--- src/rtl/video_timing_pkg.sv ---
// Shared axis-timing types and helpers for the configurable video sync generator.
// Fields are FIELD_W wide so one struct serves any counter width up to that size.
package video_timing_pkg;

    localparam int unsigned FIELD_W  = 16;
    localparam int unsigned SUM_W    = FIELD_W + 3;
    localparam int unsigned N_FIELDS = 6;

    // Slot of each field inside a 6-field config word; F_VIS sits in the MSBs.
    localparam int unsigned F_BORDER2 = 0;
    localparam int unsigned F_BPORCH  = 1;
    localparam int unsigned F_SYNC    = 2;
    localparam int unsigned F_FPORCH  = 3;
    localparam int unsigned F_BORDER1 = 4;
    localparam int unsigned F_VIS     = 5;

    typedef struct packed {
        logic [FIELD_W-1:0] vis;
        logic [FIELD_W-1:0] border1;
        logic [FIELD_W-1:0] fporch;
        logic [FIELD_W-1:0] sync;
        logic [FIELD_W-1:0] bporch;
        logic [FIELD_W-1:0] border2;
    } axis_timing_t;

    function automatic logic [SUM_W-1:0] total(input axis_timing_t t);
        return SUM_W'(t.vis) + SUM_W'(t.border1) + SUM_W'(t.fporch) +
               SUM_W'(t.sync) + SUM_W'(t.bporch) + SUM_W'(t.border2);
    endfunction

    function automatic logic [SUM_W-1:0] sync_start(input axis_timing_t t);
        return SUM_W'(t.vis) + SUM_W'(t.border1) + SUM_W'(t.fporch);
    endfunction

    // Usable only with a visible and a sync region and a total the counter can hold.
    function automatic logic valid_cfg(input axis_timing_t t, input int unsigned cnt_w);
        logic [SUM_W:0] limit;
        limit = (SUM_W+1)'(1) << cnt_w;
        return (t.vis != '0) && (t.sync != '0) && ({1'b0, total(t)} < limit);
    endfunction

endpackage

--- src/rtl/video_axis_counter.sv ---
// One timing axis: position counter with wrap, plus registered sync and blank decode.
// blank_nxt exposes the value blank will take after this cycle for aligned combining.
module video_axis_counter
    import video_timing_pkg::*;
#(
    parameter int unsigned CNT_W = 10
) (
    input  logic             clk,
    input  logic             rst_n,
    input  logic             step,
    input  axis_timing_t     timing,
    output logic [CNT_W-1:0] pos,
    output logic             last,
    output logic             sync_act,
    output logic             blank,
    output logic             blank_nxt
);

    logic [SUM_W-1:0] tot;
    logic [SUM_W-1:0] s_lo;
    logic [SUM_W-1:0] s_hi;
    logic [SUM_W-1:0] p_nxt;
    logic [CNT_W-1:0] pos_nxt;
    logic             sync_nxt;

    always_comb begin
        tot      = total(timing);
        s_lo     = sync_start(timing);
        s_hi     = s_lo + SUM_W'(timing.sync);
        last     = (SUM_W'(pos) == tot - SUM_W'(1));
        pos_nxt  = pos;
        if (step) begin
            pos_nxt = last ? '0 : pos + 1'b1;
        end
        // Position 0 decodes identically under any valid timing, so a timing swap at wrap is safe.
        p_nxt     = SUM_W'(pos_nxt);
        blank_nxt = (p_nxt >= SUM_W'(timing.vis));
        sync_nxt  = (p_nxt >= s_lo) && (p_nxt < s_hi);
    end

    always_ff @(posedge clk or negedge rst_n) begin
        if (!rst_n) begin
            pos      <= '0;
            sync_act <= 1'b0;
            blank    <= 1'b0;
        end else if (step) begin
            pos      <= pos_nxt;
            sync_act <= sync_nxt;
            blank    <= blank_nxt;
        end
    end

endmodule

--- src/rtl/video_timing_gen_cfg.sv ---
// Runtime-reconfigurable video sync generator: H/V axis counters, shadowed timing
// config via valid/ready, applied only at the frame wrap.
module video_timing_gen_cfg
    import video_timing_pkg::*;
#(
    parameter int unsigned CNT_W           = 10,
    parameter int unsigned FRAME_CNT_W     = 8,
    parameter int unsigned H_VISIBLE       = 640,
    parameter int unsigned H_RIGHT_BORDER  = 8,
    parameter int unsigned H_FRONT_PORCH   = 8,
    parameter int unsigned H_SYNC_TIME     = 96,
    parameter int unsigned H_BACK_PORCH    = 40,
    parameter int unsigned H_LEFT_BORDER   = 8,
    parameter int unsigned V_VISIBLE       = 480,
    parameter int unsigned V_BOTTOM_BORDER = 8,
    parameter int unsigned V_FRONT_PORCH   = 2,
    parameter int unsigned V_SYNC_TIME     = 2,
    parameter int unsigned V_BACK_PORCH    = 25,
    parameter int unsigned V_TOP_BORDER    = 8,
    parameter int unsigned HSYNC_POL       = 0,
    parameter int unsigned VSYNC_POL       = 0
) (
    input  logic                      i_clk,
    input  logic                      i_rst_n,
    input  logic                      i_ce,
    input  logic                      i_cfg_valid,
    output logic                      o_cfg_ready,
    input  logic [N_FIELDS*CNT_W-1:0] i_cfg_h,
    input  logic [N_FIELDS*CNT_W-1:0] i_cfg_v,
    output logic                      o_cfg_err,
    output logic                      o_hsync,
    output logic                      o_vsync,
    output logic                      o_hblank,
    output logic                      o_vblank,
    output logic                      o_visible,
    output logic [CNT_W-1:0]          o_hpos,
    output logic [CNT_W-1:0]          o_vpos,
    output logic                      o_line_start,
    output logic                      o_frame_start,
    output logic [FRAME_CNT_W-1:0]    o_frame_cnt
);

    localparam axis_timing_t H_RST = '{
        vis:     FIELD_W'(H_VISIBLE),
        border1: FIELD_W'(H_RIGHT_BORDER),
        fporch:  FIELD_W'(H_FRONT_PORCH),
        sync:    FIELD_W'(H_SYNC_TIME),
        bporch:  FIELD_W'(H_BACK_PORCH),
        border2: FIELD_W'(H_LEFT_BORDER)
    };

    localparam axis_timing_t V_RST = '{
        vis:     FIELD_W'(V_VISIBLE),
        border1: FIELD_W'(V_BOTTOM_BORDER),
        fporch:  FIELD_W'(V_FRONT_PORCH),
        sync:    FIELD_W'(V_SYNC_TIME),
        bporch:  FIELD_W'(V_BACK_PORCH),
        border2: FIELD_W'(V_TOP_BORDER)
    };

    function automatic axis_timing_t to_timing(input logic [N_FIELDS*CNT_W-1:0] bus);
        axis_timing_t t;
        t.vis     = FIELD_W'(bus[F_VIS*CNT_W     +: CNT_W]);
        t.border1 = FIELD_W'(bus[F_BORDER1*CNT_W +: CNT_W]);
        t.fporch  = FIELD_W'(bus[F_FPORCH*CNT_W  +: CNT_W]);
        t.sync    = FIELD_W'(bus[F_SYNC*CNT_W    +: CNT_W]);
        t.bporch  = FIELD_W'(bus[F_BPORCH*CNT_W  +: CNT_W]);
        t.border2 = FIELD_W'(bus[F_BORDER2*CNT_W +: CNT_W]);
        return t;
    endfunction

    axis_timing_t h_act;
    axis_timing_t v_act;
    axis_timing_t h_shadow;
    axis_timing_t v_shadow;
    axis_timing_t h_new;
    axis_timing_t v_new;

    logic cfg_ok;
    logic offer;
    logic h_last;
    logic v_last;
    logic v_step;
    logic frame_wrap;
    logic h_sync_act;
    logic v_sync_act;
    logic h_blank_nxt;
    logic v_blank_nxt;

    always_comb begin
        h_new      = to_timing(i_cfg_h);
        v_new      = to_timing(i_cfg_v);
        cfg_ok     = valid_cfg(h_new, CNT_W) && valid_cfg(v_new, CNT_W);
        offer      = i_cfg_valid && o_cfg_ready;
        v_step     = i_ce && h_last;
        frame_wrap = v_step && v_last;
    end

    video_axis_counter #(.CNT_W(CNT_W)) u_h_axis (
        .clk       (i_clk),
        .rst_n     (i_rst_n),
        .step      (i_ce),
        .timing    (h_act),
        .pos       (o_hpos),
        .last      (h_last),
        .sync_act  (h_sync_act),
        .blank     (o_hblank),
        .blank_nxt (h_blank_nxt)
    );

    video_axis_counter #(.CNT_W(CNT_W)) u_v_axis (
        .clk       (i_clk),
        .rst_n     (i_rst_n),
        .step      (v_step),
        .timing    (v_act),
        .pos       (o_vpos),
        .last      (v_last),
        .sync_act  (v_sync_act),
        .blank     (o_vblank),
        .blank_nxt (v_blank_nxt)
    );

    always_ff @(posedge i_clk or negedge i_rst_n) begin
        if (!i_rst_n) begin
            h_act         <= H_RST;
            v_act         <= V_RST;
            h_shadow      <= H_RST;
            v_shadow      <= V_RST;
            o_cfg_ready   <= 1'b1;
            o_cfg_err     <= 1'b0;
            o_line_start  <= 1'b0;
            o_frame_start <= 1'b0;
            o_frame_cnt   <= '0;
            o_visible     <= 1'b1;
        end else begin
            o_cfg_err <= offer && !cfg_ok;
            // Accept needs ready=1 and apply needs ready=0, so an accept on a wrap waits for the next wrap.
            if (offer && cfg_ok) begin
                h_shadow    <= h_new;
                v_shadow    <= v_new;
                o_cfg_ready <= 1'b0;
            end else if (!o_cfg_ready && frame_wrap) begin
                h_act       <= h_shadow;
                v_act       <= v_shadow;
                o_cfg_ready <= 1'b1;
            end
            o_line_start  <= v_step;
            o_frame_start <= frame_wrap;
            if (frame_wrap) begin
                o_frame_cnt <= o_frame_cnt + 1'b1;
            end
            o_visible <= !h_blank_nxt && !v_blank_nxt;
        end
    end

    assign o_hsync = (HSYNC_POL != 0) ? h_sync_act : !h_sync_act;
    assign o_vsync = (VSYNC_POL != 0) ? v_sync_act : !v_sync_act;

endmodule
--- config.mk ---
export PLATFORM = asap7
export DESIGN_NAME = video_timing_gen_cfg
export DESIGN_NICKNAME = d
export VERILOG_FILES = /design/src/rtl/video_timing_pkg.sv /design/src/rtl/video_axis_counter.sv /design/src/rtl/video_timing_gen_cfg.sv
export SDC_FILE = /design/constraint.sdc
export NUM_CORES = 1
export LEC_CHECK = 0
export ABC_CLOCK_PERIOD_IN_PS = 1860
export BUFFER_PORTS_ARGS = -buffer_cell BUFx2_ASAP7_75t_R
export CORE_ASPECT_RATIO = 0.8
export CORE_MARGIN = 0.75
export CORE_UTILIZATION = 50
export CORNER = WC
export CTS_CLUSTER_SIZE = 28
export DETAILED_ROUTE_END_ITERATION = 10
export HOLD_SLACK_MARGIN = 15.0
export MAX_ROUTING_LAYER = M5
export PLACE_DENSITY = 0.73
export SYNTH_ARGS = -nofsm -noshare
export SYNTH_HDL_FRONTEND = slang
export SYNTH_SLANG_ARGS = --single-unit
--- constraint.sdc ---
# times in ps, capacitances in fF
create_clock -name i_clk -period 1860 [get_ports i_clk]
set_input_delay 186 -clock i_clk [delete_from_list [all_inputs] [get_ports i_clk]]
set_output_delay 186 -clock i_clk [all_outputs]
set_load 5 [all_outputs]
==> run metrics, run 1 <==
outcome=complete, no violations; final number of setup-violating endpoints=0; Setup Skew=15.24 ps; DIE HEIGHT=22.86 um; CTS Sinks=277; Pwr Total=328.8 uW; Initial DRC Count=551; Routed Wire Length=6422 um; Ports=161; fin. max-slew vios=0; Routed WL per cell=2.480 um; flop-to-flop setup slack=50 ps; RR Startpoint=h_act[83]; die width=28.20 um; Vias=19,570; fmax=552.6 MHz; Max IR drop VDD=638.0 uV; total gr overflow=0; fraction of layout cells with a size suffix above 1=38.19%; CTS H-Tree Depth=1; Slew @ Worst Pin=264.8 ps; initial core utilization=50.77%; largest net degree at the start of global routing=83; final instance area=320.0 um^2; vias in the first global route=17,270; FP Rows=78; Worst Path Class, Setup=reg2reg; detailed placement HPWL=5183 um; most frequent cells after synthesis=277 x DFFASRHQNx1, 267 x INVx1, 197 x NAND2x1, 197 x OA21x2; minimum clock period=1810 ps; placed cell areas=311.5 um^2; die area=644.8 um^2; post-synth cell types=49; Worst-Skew Late Latency=129 ps; RR Endpoint=o_visible; crit end category=register; core area=561.8 um^2; CTS root buffer=BUFx8; Total Routing Usage GR=15.46%; antenna viol nets, final=0; grt peak-use layer=M2; Worst setup SP type=register; RSZ-0062 raised after global routing=yes; routing usage on M2=32.31%; share of the synthesized area in the top cell type=36.82%; Mapped Avg Cell Area=0.1461 um^2; Worst slew margin=17.26%; Synth Cell Area=285.2 um^2; area grow syn2layout=12.21%; first-pass GRT wire length=9770 um; Max-Cap Viols=0; post-synthesis cell count=1,952; clock transition at the registers of the reported paths=23 ps; clock tree buffer depth=3; CTS buffer count=17; path depth of the worst reg2reg path=27; Leak Pwr=3788 nW; Final Util=56.97%; FF+latch count, synth=277; Final Wtd Congestion=0.7385; Hold WC Path Type=in2async; First-pass DRT Iterations=4; Yosys warning total=1; Port Buffer Count=160; diodes inserted=0; largest area contributor in the netlist=DFFASRHQNx1; M4 usage=3.775%; DR vias/cell=7.557; crit path max fanout=8; Top FF cell, synth=DFFASRHQNx1; fin nets=2,629; filler instances=2,829; M3 Use GR=21.01%; Hold WS=77.07 ps; most frequent cell after synthesis=DFFASRHQNx1; Seq/Total Area, Yosys=36.82%; Worst Path Required=1972 ps; share of synthesized registers carrying an async set or reset=100.0%; Final Hold Fails=0; fin crit share=97.29%; Synth area leaders=DFFASRHQNx1 37%, FAx1 8.7%, XNOR2x2 7.3%; CTS tree=done; Arr. time, crit path=1921 ps; drt drc=0; P per Cell Area=1028 mW/mm^2
## layer usage
layer  share of wire, %  wire [um]  vias up
M7                    0          0        -
M6                    0          0        0
M5                  2.4        153        0
M4                   15        941      154
M3                   44       2831     1594
M2                   39       2495    11090
M1                    -          -     6726
## worst max-delay path by stage
| stage | from | endpoint | slack, ps | depth (start not counted) |
|---|---|---|---|---|
| floorplan | v_act[81] | o_visible | 2 | 34 |
| global placement | v_act[65] | o_visible | -49 | 35 |
| detailed placement | v_act[64] | o_visible | -84 | 35 |
| CTS | v_act[64] | o_visible | 3 | 36 |
| global route | v_act[64] | o_visible | -10 | 36 |
| finish | h_act[83] | o_visible | 50 | 27 |
## cell families after synthesis
logic type	share of synthesized area [%]
AOI/OAI and AO/OA	18.92
xor gates and xnor gates	9.815
adders and majority gates	12.20
buffers and inverters	6.339
DFF	36.82
other	0.01534
and+or+nand+nor	15.89
## worst max-delay path, cell delays in order (launching register included)
cell	delay (ps)
DFFASRHQNx1	115
INVx1	51
FAx1	151
XOR2x2	77
XNOR2x2	67
MAJx2	54
MAJx2	45
MAJx2	49
MAJx2	47
MAJx2	43
XNOR2x2	45
XNOR2x2	61
FAx1	162
INVx1	45
MAJx2	58
AO21x1	39
OR3x1	48
AO221x1	45
OR5x1	84
OR3x1	94
OR5x1	99
XNOR2x1	51
NAND2x2	35
INVx5	23
XNOR2x1	32
OR5x1	71
AO21x1	42
OA211x2	56
## per-stage QoR
step                TNS [ps]  worst slack [ps]  cells
finish                     0             50.43   2589
global route          -15.69            -9.503   2589
CTS                        0             3.123   2570
detailed placement    -281.0            -83.96   2535
global placement      -127.1            -48.87   2535
floorplan                  0             1.650   2228
## layout by cell type, fill, tap and decap left out, drive strengths merged, types with 87 or more instances in the layout
master / Yosys / final
XNOR2: 136 / 136
OA21: 197 / 197
INV: 271 / 277
AOI21: 87 / 87
FA: 121 / 121
AND2: 131 / 131
BUF: 80 / 238
DFFASRHQN: 277 / 277
TIEHI: 1 / 277
NAND2: 199 / 199
## cell type report
type                            instances  area (um^2)  area share (%)
Clock inverter                          7       0.9623          0.3007
Multi-Input combinational cell       1323        162.1           50.66
Inverter                              271        12.00           3.749
Tap cell                              196        5.715           1.786
Timing Repair Buffer                  217        16.56           5.175
Tie cell                              277        12.12           3.786
Sequential cell                       277        105.0           32.81
Clock buffer                           21        5.540           1.731
## sequential cells by signal (all words and copies together) (netlist names), 8 cells and up
signal        count
h_act            60
h_shadow         60
o_frame_cnt       8
u_h_axis.pos     10
u_v_axis.pos     10
v_act            60
v_shadow         60
## timing repair
item,CTS,global route
setup endpoints to repair,5,7
setup buffers,7,19
pin swaps,5,19
cloned,0,0
gates resized for setup,0,5
hold buffers,0,0
## where the power goes
group	total, mW	switching (mW)	leakage [nW]	internal, mW
registers	0.120	0.00412	771	0.115
clock network	0.101	0.0504	131	0.0507
logic	0.107	0.0559	2890	0.0487
Power figures use the tool's default switching activity.
==> run 2, diff against run 1 <==
--- a/config.mk
+++ b/config.mk
@@ -6,7 +6,7 @@
 export NUM_CORES = 1
 export LEC_CHECK = 0
 export ABC_CLOCK_PERIOD_IN_PS = 1860
-export BUFFER_PORTS_ARGS = -buffer_cell BUFx2_ASAP7_75t_R
+export BUFFER_PORTS_ARGS = -buffer_cell BUFx4_ASAP7_75t_R
 export CORE_ASPECT_RATIO = 0.8
 export CORE_MARGIN = 0.75
 export CORE_UTILIZATION = 50
==> run 2 against run 1 <==
Net effect: clock-buffer cell count grew 1; via count grew 0.36%; design area grew 1.6%; final cell count grew 0.19%.
==> run metrics, run 2 (synthesized netlist as in run 1, its figures left out) <==
outcome=complete, no violations; crit path max-delay cell type=FAx1; flop-to-flop setup slack=44 ps; detailed placement HPWL=5277 um; WL M2=2614 um; crit path max fanout=6; Port Buffer Count=160; die width=28.20 um; DR vias/cell=7.570; most frequent cells in the layout=277 x DFFASRHQNx1, 277 x TIEHIx1, 264 x INVx1; DIE HEIGHT=22.86 um; CTS tree=done; core area=561.8 um^2; Worst Path Class, Setup=reg2reg; fraction of layout cells with a size suffix above 1=38.45%; vias in the first global route=17,290; minimum clock period=1816 ps; Worst Path Required=1983 ps; First-pass DRT Iterations=4; Initial DRC Count=595; crit end category=register; Slew @ Worst Pin=292.2 ps; fin nets=2,632; total gr overflow=0; CTS H-Tree Depth=1; diodes inserted=0; die area=644.8 um^2; fin. max-slew vios=0; drt drc=0; area grow syn2layout=13.98%; CTS Sinks=277; CP most frequent cell=FAx1; Ports=161; switch share=32.93%; Worst-Skew Late Latency=128 ps; clock tree buffer depth=3; CTS buffer count=17; Internal=221.8 uW; Routed WL per cell=2.501 um; Hold WC Path Type=in2async; final number of setup-violating endpoints=0; RR Endpoint=u_v_axis.sync_act; Final Wtd Congestion=0.7275; CP startpoint=v_act[80]; sequential share of power=35.7%; CP max stage delay=118 ps; Final Hold Fails=0; FP Rows=78; CP endpoint=u_v_axis.sync_act; CTS root buffer=BUFx8; P per Cell Area=1036 mW/mm^2; path depth of the worst reg2reg path=35; antenna viol nets, final=0; fmax=550.8 MHz; Max IR drop VDD=682.1 uV; WL M4=851 um; first-pass GRT wire length=9903 um; Final Util=57.87%; RSZ-0062 raised after global routing=yes; Total Routing Usage GR=15.68%; Setup Skew=13.19 ps; RR Startpoint=v_act[80]; fin crit share=97.61%; Leak Pwr=3936 nW; Vias=19,640; clock transition at the registers of the reported paths=24 ps; Finished Layout Cells=2,594; placed insts=2,536; Clk pwr share=31.1%; M3 WL=2882 um; Routed Wire Length=6488 um; Arr. time, crit path=1939 ps; Max-Cap Viols=0; Combinational Power Share=33.2%; sw power=110.9 uW; largest net degree at the start of global routing=83; Worst slew margin=8.689%; Worst setup SP type=register; initial core utilization=50.77%
==> run 2: cell count changes in the layout (fill, tap and decap cells not counted), sizes merged <==
cell,previous run,this run
BUF,238,242
CKINVDC,1,0
INV,277,279
==> run 2: worst max-delay path, delay by kind of cell, from the launching register on <==
family	cells	cell delay [ps]
compound gates	6	278
flops	1	99
simple gates	8	378
buf+inv	9	317
xor+xnor	1	54
fa+ha+maj	11	681
==> run 2: worst min path at each step <==
stage          startpoint      endpoint  slack [ps]  cells after the start
6_report          i_rst_n  v_shadow[69]          59                      1
5_1_grt           i_rst_n  v_shadow[69]          54                      1
4_1_cts           i_rst_n  v_shadow[69]          67                      1
3_5_place_dp     v_act[7]      v_act[7]          93                      1
3_3_place_gp     v_act[7]      v_act[7]          90                      1
2_1_floorplan   h_act[16]     h_act[16]          87                      1
==> run 2: routing by layer <==
layer / vias to the layer above / share of wire [%] / track usage, %
M6: 0 / 0 / -
M7: - / 0 / -
M5: 0 / 2.1 / 1.644
M4: 149 / 13 / 2.734
M3: 1525 / 44 / 21.42
M1: 6738 / - / -
M2: 11230 / 40 / 33.87
==> run 2: final cells by class <==
type	instances	area [um^2]
well taps	196	5.715
flip-flops and latches	277	105.0
clock buffers	22	5.919
clock inverters	8	0.7436
fillers	2846	236.7
tie cells	277	12.12
repair buffers	220	21.42
multi-input cells	1323	162.2
inverters	271	12.01
==> run 2: repair_timing <==
action | CTS | global route
setup endpoints to repair | 5 | 7
endpoints found under the hold margin | 0 | 0
pin swaps | 6 | 27
setup buffers | 9 | 19
gates resized for setup | 0 | 9
hold buffers | 0 | 0
==> run 2: power by group through the flow <==
stage / clock [mW] / combinational, mW / sequential (mW)
floorplan: 0 / 0.0863 / 0.122
global placement: 0 / 0.110 / 0.123
detailed placement: 0 / 0.111 / 0.123
CTS: 0.105 / 0.111 / 0.120
global route: 0.110 / 0.117 / 0.120
finish: 0.105 / 0.112 / 0.120
==> run 2: through the flow <==
stage / setup slack (ps) / setup TNS (ps) / total power [mW] / instance area [um^2] / hold slack [ps]
detailed placement: -82.28 / -249.9 / 0.2338 / 316.1 / 92.57
floorplan: 1.650 / 0 / 0.2083 / 297.3 / 87.20
global placement: -47.47 / -119.4 / 0.2326 / 316.1 / 90.21
finish: 44.49 / 0 / 0.3366 / 325.1 / 58.86
CTS: 2.458 / 0 / 0.3368 / 323.5 / 67.48
global route: -24.74 / -54.66 / 0.3467 / 325.1 / 53.54
